**config.mk**
```make
export PLATFORM = ihp-sg13g2
export DESIGN_NAME = branch_sequencer
export DESIGN_NICKNAME = d
export VERILOG_FILES = /design/src/rtl/branch_pkg.sv /design/src/rtl/sat_counter.sv /design/src/rtl/branch_sequencer.sv
export SDC_FILE = /design/constraint.sdc
export NUM_CORES = 1
export LEC_CHECK = 0
export CELL_PAD_IN_SITES_DETAIL_PLACEMENT = 1
export CELL_PAD_IN_SITES_GLOBAL_PLACEMENT = 1
export CORE_ASPECT_RATIO = 1.75
export CORE_MARGIN = 25
export CORE_UTILIZATION = 50
export CTS_CLUSTER_DIAMETER = 60
export CTS_CLUSTER_SIZE = 8
export DETAILED_ROUTE_END_ITERATION = 8
export DONT_BUFFER_PORTS = 1
export GPL_ROUTABILITY_DRIVEN = 0
export PLACE_DENSITY_LB_ADDON = 0.1
export SYNTH_ARGS = -nofsm -noshare
export SYNTH_HDL_FRONTEND = slang
export SYNTH_SLANG_ARGS = --single-unit
```
**constraint.sdc**
```tcl
create_clock -name clk -period 2.65 [get_ports clk]
set_input_delay 0.265 -clock clk [delete_from_list [all_inputs] [get_ports clk]]
set_output_delay 0.265 -clock clk [all_outputs]
set_load 0.1 [all_outputs]
```
**src/rtl/branch_pkg.sv**
```systemverilog
// Shared encodings for the branch sequencer: condition codes and FSM states.
package branch_pkg;

  typedef enum logic [1:0] {
    BR_BNE = 2'b00,
    BR_BEQ = 2'b01,
    BR_BGT = 2'b10,
    BR_BGE = 2'b11
  } br_t;

  typedef enum logic [1:0] {
    S_IDLE = 2'b00,
    S_CMP  = 2'b01,
    S_EVAL = 2'b10,
    S_FIN  = 2'b11
  } state_t;

endpackage

```
**src/rtl/sat_counter.sv**
```systemverilog
// Saturating up-counter with synchronous reset and clear (clear beats increment).
module sat_counter #(
  parameter int unsigned W = 16
) (
  input  logic         clk,
  input  logic         reset,
  input  logic         clr,
  input  logic         inc,
  output logic [W-1:0] count
);

  always_ff @(posedge clk) begin
    if (reset || clr) begin
      count <= '0;
    end else if (inc && (count != '1)) begin
      count <= count + 1'b1;
    end
  end

endmodule

```
**src/rtl/branch_sequencer.sv**
```systemverilog
// Conditional-branch sequencer: CMP -> EVAL -> FIN control for an ALU compare,
// with saturating statistics for completed and taken branches.
module branch_sequencer
  import branch_pkg::*;
#(
  parameter int unsigned CNT_W = 16
) (
  input  logic             clk,
  input  logic             reset,
  input  logic             start,
  input  logic [1:0]       br_type,
  input  logic             zero_flag,
  input  logic             greater_flag,
  input  logic             clr_stats,
  output logic             ready,
  output logic             alu_cmp,
  output logic [1:0]       cond_sel,
  output logic             pc_write_cond,
  output logic             done,
  output logic             taken,
  output logic [CNT_W-1:0] br_count,
  output logic [CNT_W-1:0] taken_count
);

  state_t state;
  br_t    type_q;
  logic   taken_n;

  always_comb begin
    taken_n = 1'b0;
    unique case (type_q)
      BR_BNE: taken_n = ~zero_flag;
      BR_BEQ: taken_n = zero_flag;
      BR_BGT: taken_n = greater_flag;
      BR_BGE: taken_n = zero_flag | greater_flag;
      default: taken_n = 1'b0;
    endcase
  end

  // Gated by reset so an aborted branch never loads the PC in its EVAL cycle.
  assign pc_write_cond = (state == S_EVAL) && taken_n && !reset;
  assign cond_sel      = ((state == S_EVAL) || (state == S_FIN)) ? type_q : 2'b00;

  always_ff @(posedge clk) begin
    if (reset) begin
      state   <= S_IDLE;
      type_q  <= BR_BNE;
      ready   <= 1'b1;
      alu_cmp <= 1'b0;
      done    <= 1'b0;
      taken   <= 1'b0;
    end else begin
      unique case (state)
        S_IDLE: begin
          if (start) begin
            state   <= S_CMP;
            type_q  <= br_t'(br_type);
            ready   <= 1'b0;
            alu_cmp <= 1'b1;
          end
        end
        S_CMP: begin
          state   <= S_EVAL;
          alu_cmp <= 1'b0;
        end
        S_EVAL: begin
          state <= S_FIN;
          taken <= taken_n;
          done  <= 1'b1;
        end
        S_FIN: begin
          state <= S_IDLE;
          done  <= 1'b0;
          ready <= 1'b1;
        end
        default: state <= S_IDLE;
      endcase
    end
  end

  sat_counter #(.W(CNT_W)) u_br_cnt (
    .clk   (clk),
    .reset (reset),
    .clr   (clr_stats),
    .inc   (state == S_FIN),
    .count (br_count)
  );

  sat_counter #(.W(CNT_W)) u_taken_cnt (
    .clk   (clk),
    .reset (reset),
    .clr   (clr_stats),
    .inc   ((state == S_FIN) && taken),
    .count (taken_count)
  );

endmodule
```
==> results.sh, run 1 <==
export IMPL_hp_start="reset"
export IMPL_finalHoldViolCount=0
export IMPL_diodes=0
export IMPL_syn_area_mm2=0.00397
export IMPL_irDropWorstVdd_v=0.00270
export IMPL_yosys_top_cells_area="dfrbpq_1 49%, a21oi_1 5.7%, nand4_1 5.5%"
export IMPL_crit_arrival_ns=1.97
export IMPL_firstDrtPassIters=4
export IMPL_status="completed"
export IMPL_antenna_left=0
export IMPL_ys_warn_count=1
export IMPL_cts_sinks=40
export IMPL_routed_wirelength_um=8390
export IMPL_hp_class="in2reg"
export IMPL_post_cts_resize_count=0
export IMPL_grt_pass1_vias=2023
export IMPL_dieArea_mm2=0.0197
export IMPL_tap_cells=0
export IMPL_final_cells=306
export IMPL_portBuffers=0
export IMPL_cts_root_buf="buf_4"
export IMPL_synth_top_area_share=0.493
export IMPL_synth_top_area_cell="dfrbpq_1"
export IMPL_std_cell_rows=30
export IMPL_synth_avg_cell_area_um2=15.9
export IMPL_cts_setup_buffers=0
export IMPL_maxCapViolations=0
export IMPL_leakagePower_nw=180
export IMPL_p_per_area_mw_per_mm2=257
export IMPL_hold_end="state[1]"
export IMPL_start_util=0.525
export IMPL_worst_hold_slack_ns=0.0890
export IMPL_dpl_hpwl_um=6640
export IMPL_setup_violations=0
export IMPL_grt_pass1_wl_um=13400
export IMPL_seq_area_frac_synth=0.493
export IMPL_die_width_um=117
export IMPL_cts_buffer_depth=2
export IMPL_dp_cells=297
export IMPL_grt_total_usage=0.0615
export IMPL_htreeDepth=3
export IMPL_synthDistinctLibCells=28
export IMPL_path_clk_slew_ns=0.04
export IMPL_yosysMostFrequentCell="dfrbpq_1"
export IMPL_gr_total_overflow=0
export IMPL_drive_above_1_share=0.0392
export IMPL_min_period_over_period=0.715
export IMPL_numCtsBuffers=9
export IMPL_end_kind="register"
export IMPL_slew_violations=0
export IMPL_critPathRequiredTime_ns=2.72
export IMPL_rrSetupSlack_ns=0.76
export IMPL_p_total_mw=1.14
export IMPL_clock_skew_ns=0.00382
export IMPL_synth_seq_cells=40
export IMPL_max_clock_freq_ghz=0.528
export IMPL_viasPerCell=6.29
export IMPL_period_minus_slack_ns=1.89
export IMPL_critPathKind="reg2reg"
export IMPL_drv_fanout=0
export IMPL_yosys_top_cells_count="40 x dfrbpq_1, 25 x a21oi_1, 21 x nor3_1"
export IMPL_r2r_cells=4
export IMPL_antenna_found_initial=0
export IMPL_holdBufCountCts=0
export IMPL_coreArea_mm2=0.00757
export IMPL_nets=316
export IMPL_relSlewSlack=0.786
export IMPL_drt_iter0_drc=117
export IMPL_clock_latency_ns=0.22
export IMPL_io_pins=47
export IMPL_tightestPinTransition_ns=0.538
export IMPL_syn2layout_area_growth_pct=11.6
export IMPL_postSynthCellCount=250
export IMPL_cts_tree="done"
export IMPL_rsz0062_at_grt="no"
export IMPL_drc=0
export IMPL_crit_reg2reg_launch="u_br_cnt.count[2]"
export IMPL_num_vias=1926
export IMPL_wl_per_cell_um=27.4
export IMPL_holdPathStages=1
export IMPL_synth_main_ff_cell="dfrbpq_1"
export IMPL_fp_dieH_um=168
export IMPL_worstSetupStartpointType="register"
export IMPL_rr_endpoint="u_br_cnt.count[14]"
export IMPL_cp_max_fo=8
export IMPL_fin_tns_setup_ns=0
export IMPL_grt_max_degree=11
[where the power goes]
group | switching [mW] | internal (mW)
Sequential | 0.0226 | 0.826
Combinational | 0.0306 | 0.00994
Clock | 0.129 | 0.124
[cell usage in the layout, fill, tap and decap left out]
cell / count
buf_4: 9
nand2b_1: 3
and2_1: 12
nand4_1: 20
and3_1: 3
inv_1: 11
nor2b_1: 2
nor4_1: 2
or3_1: 3
tiehi: 40
nand3_1: 18
a22oi_1: 1
o21ai_1: 9
nor3_1: 21
or4_1: 3
nor4_2: 2
a21oi_1: 25
buf_1: 21
nor3_2: 1
or2_1: 4
nand2_1: 17
nor2_1: 19
and4_1: 13
dfrbpq_1: 40
mux2_1: 3
a221oi_1: 3
nand3b_1: 1
[state kept, by name, summed over array words and instances, names as in the netlist]
signal,flops
done,1
ready,1
u_taken_cnt.count,16
taken,1
state,2
u_br_cnt.count,16
alu_cmp,1
type_q,2
[final cells by class]
cell class / instances / area, um^2
Clock buffer: 9 / 131
Fill cell: 516 / 3130
Tie cell: 40 / 290
Sequential cell: 40 / 1960
Inverter: 11 / 59.9
Multi-Input combinational cell: 185 / 1840
Timing Repair Buffer: 21 / 152
[per-stage QoR]
| stage | cell area, um^2 | setup WS [ns] | utilization |
|---|---|---|---|
| after floorplan | 4260 | 0.951 | - |
| after global placement | 4310 | 0.913 | 0.569 |
| after detailed placement | 4310 | 0.780 | 0.569 |
| after CTS | 4440 | 0.765 | 0.586 |
| after global routing | 4440 | 0.592 | 0.586 |
| final | 4440 | 0.756 | 0.586 |
[cell families (layout without fill, tap and decap cells)]
group                  count (synthesis)  count (layout)  share of synthesized area
DFF                                   40              40                      0.493
and+or+nand+nor                      144             144                      0.359
AOI/OAI and AO/OA                     38              38                     0.0913
buffers and inverters                 24              41                     0.0411
muxes                                  3               3                     0.0137
other                                  1              40                    0.00183
[worst max path at each step]
stage	depth (start not counted)	slack (ns)	end	start
2_1_floorplan	3	0.95	pc_write_cond	state[0]
3_3_place_gp	4	0.91	u_br_cnt.count[14]	u_br_cnt.count[2]
3_5_place_dp	4	0.78	u_br_cnt.count[14]	u_br_cnt.count[2]
4_1_cts	4	0.76	u_br_cnt.count[14]	u_br_cnt.count[2]
5_1_grt	4	0.59	u_br_cnt.count[14]	u_br_cnt.count[2]
6_report	4	0.76	u_br_cnt.count[14]	u_br_cnt.count[2]
[critical path, cell delays in order (launching register included)]
cell and delay, ns:
dfrbpq_1 0.52, nand4_1 0.48, nor4_2 0.40, nand3_1 0.15
a221oi_1 0.19
[per-layer routing]
metal | wire length [um] | track usage
Metal3 | 3160 | 0.0833
Metal5 | 0 | 0
Metal4 | 243 | 0.00330
Metal2 | 4990 | 0.170
Power figures use the tool's default switching activity.
==> run 2, diff against run 1 <==
CORE_UTILIZATION = 44   (was 50)
clock period = 1.58 ns   (was 2.65 ns; I/O delays follow)
==> results.sh, run 2 (synthesized netlist as in run 1, its figures left out) <==
export IMPL_path_clk_slew_ns=0.04
export IMPL_diodes=0
export IMPL_htreeDepth=3
export IMPL_use_metal3=0.0767
export IMPL_syn2layout_area_growth_pct=17.9
export IMPL_firstDrtPassIters=4
export IMPL_p_per_area_mw_per_mm2=412
export IMPL_tightestPinTransition_ns=0.535
export IMPL_cts_buffer_depth=2
export IMPL_critPathKind="reg2out"
export IMPL_hp_class="in2reg"
export IMPL_p_total_mw=1.93
export IMPL_crit_arrival_ns=1.23
export IMPL_wl_per_cell_um=25.7
export IMPL_maxCapViolations=0
export IMPL_layout_commonest_cell="buf_1"
export IMPL_start_util=0.462
export IMPL_worstSetupStartpointType="register"
export IMPL_cts_setup_buffers=0
export IMPL_finalHoldViolCount=0
export IMPL_antenna_left=0
export IMPL_antenna_found_initial=0
export IMPL_clock_latency_ns=0.23
export IMPL_slew_violations=0
export IMPL_portBuffers=0
export IMPL_numCtsBuffers=9
export IMPL_grt_total_usage=0.0591
export IMPL_std_cell_rows=32
export IMPL_coreArea_mm2=0.00859
export IMPL_max_clock_freq_ghz=0.719
export IMPL_fin_tns_setup_ns=0
export IMPL_min_period_over_period=0.881
export IMPL_viasPerCell=5.99
export IMPL_use_metal2=0.169
export IMPL_grt_pass1_wl_um=13900
export IMPL_top_regs="u_br_cnt.count: 16 flops, u_taken_cnt.count: 16 flops"
export IMPL_fp_dieH_um=176
export IMPL_nets=348
export IMPL_drt_iter0_drc=87
export IMPL_end_kind="output pin"
export IMPL_cts_tree="done"
export IMPL_final_cell_mix="51 x buf_1, 40 x dfrbpq_1, 40 x tiehi"
export IMPL_drv_fanout=0
export IMPL_drc=0
export IMPL_irDropWorstVdd_v=0.00312
export IMPL_busiest_layer="Metal2"
export IMPL_use_metal4=0
export IMPL_rsz0062_at_grt="no"
export IMPL_nFillCells=620
export IMPL_setup_violations=0
export IMPL_leakagePower_nw=225
export IMPL_grt_pass1_vias=2078
export IMPL_relSlewSlack=0.787
export IMPL_drive_above_1_share=0.0414
export IMPL_io_pins=47
export IMPL_critPathRequiredTime_ns=1.42
export IMPL_dieArea_mm2=0.0214
export IMPL_die_width_um=122
export IMPL_clock_skew_ns=0.00377
export IMPL_cts_root_buf="buf_4"
export IMPL_routed_wirelength_um=8690
export IMPL_gr_total_overflow=0
export IMPL_cts_sinks=40
export IMPL_period_minus_slack_ns=1.39
export IMPL_dpl_hpwl_um=6900
export IMPL_status="completed"
export IMPL_tap_cells=0
export IMPL_grt_max_degree=9
export IMPL_num_vias=2026
export IMPL_cp_max_fo=7
-- run 2: power by group --
group          total [mW]  switching (mW)  internal (mW)
Sequential           1.39         0.00834           1.38
Combinational       0.104          0.0840         0.0203
Clock               0.436           0.227          0.209
-- run 2: through the flow --
stage | instance area (um^2) | utilization | hold slack, ns | cells | setup slack [ns]
floorplan | 4260 | - | 0.264 | 289 | 0.0193
global placement | 4540 | 0.528 | 0.216 | 328 | 0.296
detailed placement | 4540 | 0.528 | 0.219 | 328 | 0.273
CTS | 4690 | 0.545 | 0.0260 | 338 | 0.168
global route | 4690 | 0.545 | 0.0324 | 338 | 0.0637
finish | 4690 | 0.545 | 0.0340 | 338 | 0.189
-- run 2: final cells by class --
class | instances | area (um^2) | area share
Tie cell | 40 | 290 | 0.0619
Multi-Input combinational cell | 185 | 1850 | 0.395
Clock buffer | 9 | 131 | 0.0279
Inverter | 11 | 59.9 | 0.0128
Timing Repair Buffer | 53 | 396 | 0.0844
Sequential cell | 40 | 1960 | 0.418
-- run 2: routing by layer --
layer,share of wire,up-vias,wire length [um]
Metal4,0.020,0,172
Metal1,-,1083,-
Metal3,0.38,32,3260
Metal5,0,-,0
Metal2,0.61,911,5260
-- run 2: path summary, 6_finish.rpt --
kind,startpoint,to,slack (ns),cells past startpoint
setup / recovery,state[0],pc_write_cond,0.19,5
setup reg to reg,u_taken_cnt.count[2],u_taken_cnt.count[10],0.27,4
hold reg to reg,alu_cmp,alu_cmp,0.30,2
hold / removal,br_type[1],type_q[1],0.03,2
-- run 2: timing repair --
action | CTS | global route
gates resized for setup | 0 | 0
hold endpoints to repair | 6 | 0
hold buffers | 1 | 0
-- run 2: critical path, stage by stage, from the launching register on --
cell and delay (ns):
dfrbpq_1 0.19, buf_1 0.13, buf_1 0.15, nand2b_1 0.19, nor3_2 0.11, buf_2 0.24
==> run 3, diff against run 2 <==
CORE_UTILIZATION = 50   (was 44)
clock period = 1.8 ns   (was 1.58 ns; I/O delays follow)
==> results.sh, run 3 (synthesized netlist as in run 1, its figures left out) <==
export IMPL_multi_input_area_mm2=0.00184
export IMPL_portBuffers=0
export IMPL_status="completed"
export IMPL_metal3RoutedLength_um=3150
export IMPL_wl_metal2_um=5260
export IMPL_max_clock_freq_ghz=0.676
export IMPL_wl_per_cell_um=26.3
export IMPL_fin_tns_setup_ns=0
export IMPL_drt_iter0_drc=154
export IMPL_cts_root_buf="buf_4"
export IMPL_nFillCells=521
export IMPL_slew_violations=0
export IMPL_numCtsBuffers=9
export IMPL_irDropWorstVdd_v=0.00266
export IMPL_firstDrtPassIters=4
export IMPL_min_period_over_period=0.821
export IMPL_drv_fanout=0
export IMPL_place_ws_ns=0.335
export IMPL_hp_class="in2reg"
export IMPL_highest_layer="Metal4"
export IMPL_final_cell_mix="44 x buf_1, 40 x dfrbpq_1, 40 x tiehi"
export IMPL_relSlewSlack=0.784
export IMPL_leakagePower_nw=166
export IMPL_worstSetupStartpointType="register"
export IMPL_path_clk_slew_ns=0.04
export IMPL_crit_arrival_ns=1.56
export IMPL_dieArea_mm2=0.0197
export IMPL_fin_ws_ns=0.322
export IMPL_cpMaxStageDelayCell="and4_1"
export IMPL_fp_dieH_um=168
export IMPL_start_util=0.525
export IMPL_io_pins=47
export IMPL_tightestPinTransition_ns=0.542
export IMPL_period_minus_slack_ns=1.48
export IMPL_worst_path_most_repeated_cell="buf_1"
export IMPL_ff_latch_area_mm2=0.00196
export IMPL_clock_skew_ns=0.00405
export IMPL_clock_latency_ns=0.22
export IMPL_maxCapViolations=0
export IMPL_routed_wirelength_um=8690
export IMPL_cts_setup_buffers=0
export IMPL_p_per_area_mw_per_mm2=365
export IMPL_setup_violations=0
export IMPL_place_area_mm2=0.00448
export IMPL_metal4_length_um=278
export IMPL_viasPerCell=6.01
export IMPL_critPathKind="reg2reg"
export IMPL_die_width_um=117
export IMPL_cp_max_fo=8
export IMPL_design_area_mm2=0.00463
export IMPL_holdBufCountCts=1
export IMPL_final_cells=331
export IMPL_htreeDepth=3
export IMPL_critPathRequiredTime_ns=1.88
export IMPL_grt_max_degree=9
export IMPL_num_vias=1989
export IMPL_coreArea_mm2=0.00757
export IMPL_diodes=0
export IMPL_drive_above_1_share=0.0393
export IMPL_antenna_found_initial=0
export IMPL_layout_commonest_cell="buf_1"
export IMPL_cts_tree="done"
export IMPL_grt_pass1_vias=2065
export IMPL_cpLargestDelayFamily="simple AND/OR/NAND/NOR gates"
export IMPL_top_regs="u_br_cnt.count: 16 flops, u_taken_cnt.count: 16 flops"
export IMPL_end_kind="register"
export IMPL_hp_start="reset"
export IMPL_crit_chain="buf_1, and3_1, buf_1, and4_1, nand3_1, a221oi_1"
export IMPL_drc=0
export IMPL_tap_cells=0
export IMPL_nets=341
export IMPL_crit_start="state[1]"
export IMPL_cts_buffer_depth=2
export IMPL_crit_reg2reg_launch="state[1]"
export IMPL_post_cts_resize_count=0
export IMPL_antenna_left=0
export IMPL_max_stage_delay_ns=0.28
export IMPL_syn2layout_area_growth_pct=16.5
export IMPL_cts_sinks=40
export IMPL_dp_cells=321
export IMPL_dpl_hpwl_um=6900
export IMPL_finalHoldViolCount=0
export IMPL_rsz0062_at_grt="no"
export IMPL_cp_buffers_inverters=2
export IMPL_gr_total_overflow=0
export IMPL_std_cell_rows=30
export IMPL_grt_pass1_wl_um=13900
export IMPL_grt_total_usage=0.0642
==> run 3: worst reg2reg max path, delay by kind of cell (launching register included) <==
family / cells / stage delay (ns)
buffers and inverters: 2 / 0.35
AO/OA/AOI/OAI: 1 / 0.18
flip-flops: 1 / 0.25
AND/OR/NAND/NOR: 3 / 0.56
==> run 3: power by group <==
part           total, mW  internal [mW]  switching [mW]
registers           1.24           1.22          0.0288
logic             0.0677         0.0160          0.0516
clock network      0.377          0.183           0.193
total               1.69           1.41           0.274
==> run 3: through the flow <==
| step | hold slack [ns] | utilization | power [mW] |
|---|---|---|---|
| after floorplan | 0.286 | - | 1.31 |
| after global placement | 0.238 | 0.592 | 1.32 |
| after detailed placement | 0.239 | 0.592 | 1.32 |
| after CTS | 0.0475 | 0.612 | 1.70 |
| after global routing | 0.0436 | 0.612 | 1.74 |
| final | 0.0605 | 0.612 | 1.69 |
==> run 3: path summary, 6_finish.rpt <==
check        slack [ns]  cells past startpoint                    end
max                0.32                      6  u_taken_cnt.count[14]
max reg2reg        0.32                      6  u_taken_cnt.count[14]
min                0.06                      2                  ready
min reg2reg        0.34                      2              type_q[0]
==> run 3: layer usage <==
metal	track usage	up-vias
Metal5	0	-
Metal4	0.00189	0
Metal3	0.0786	36
Metal2	0.190	877
Metal1	-	1076
==> run 3: cell type report <==
cell class | count | share of cell area
Multi-Input combinational cell | 185 | 0.398
Tie cell | 40 | 0.0627
Timing Repair Buffer | 46 | 0.0745
Clock buffer | 9 | 0.0282
Inverter | 11 | 0.0129
Sequential cell | 40 | 0.423
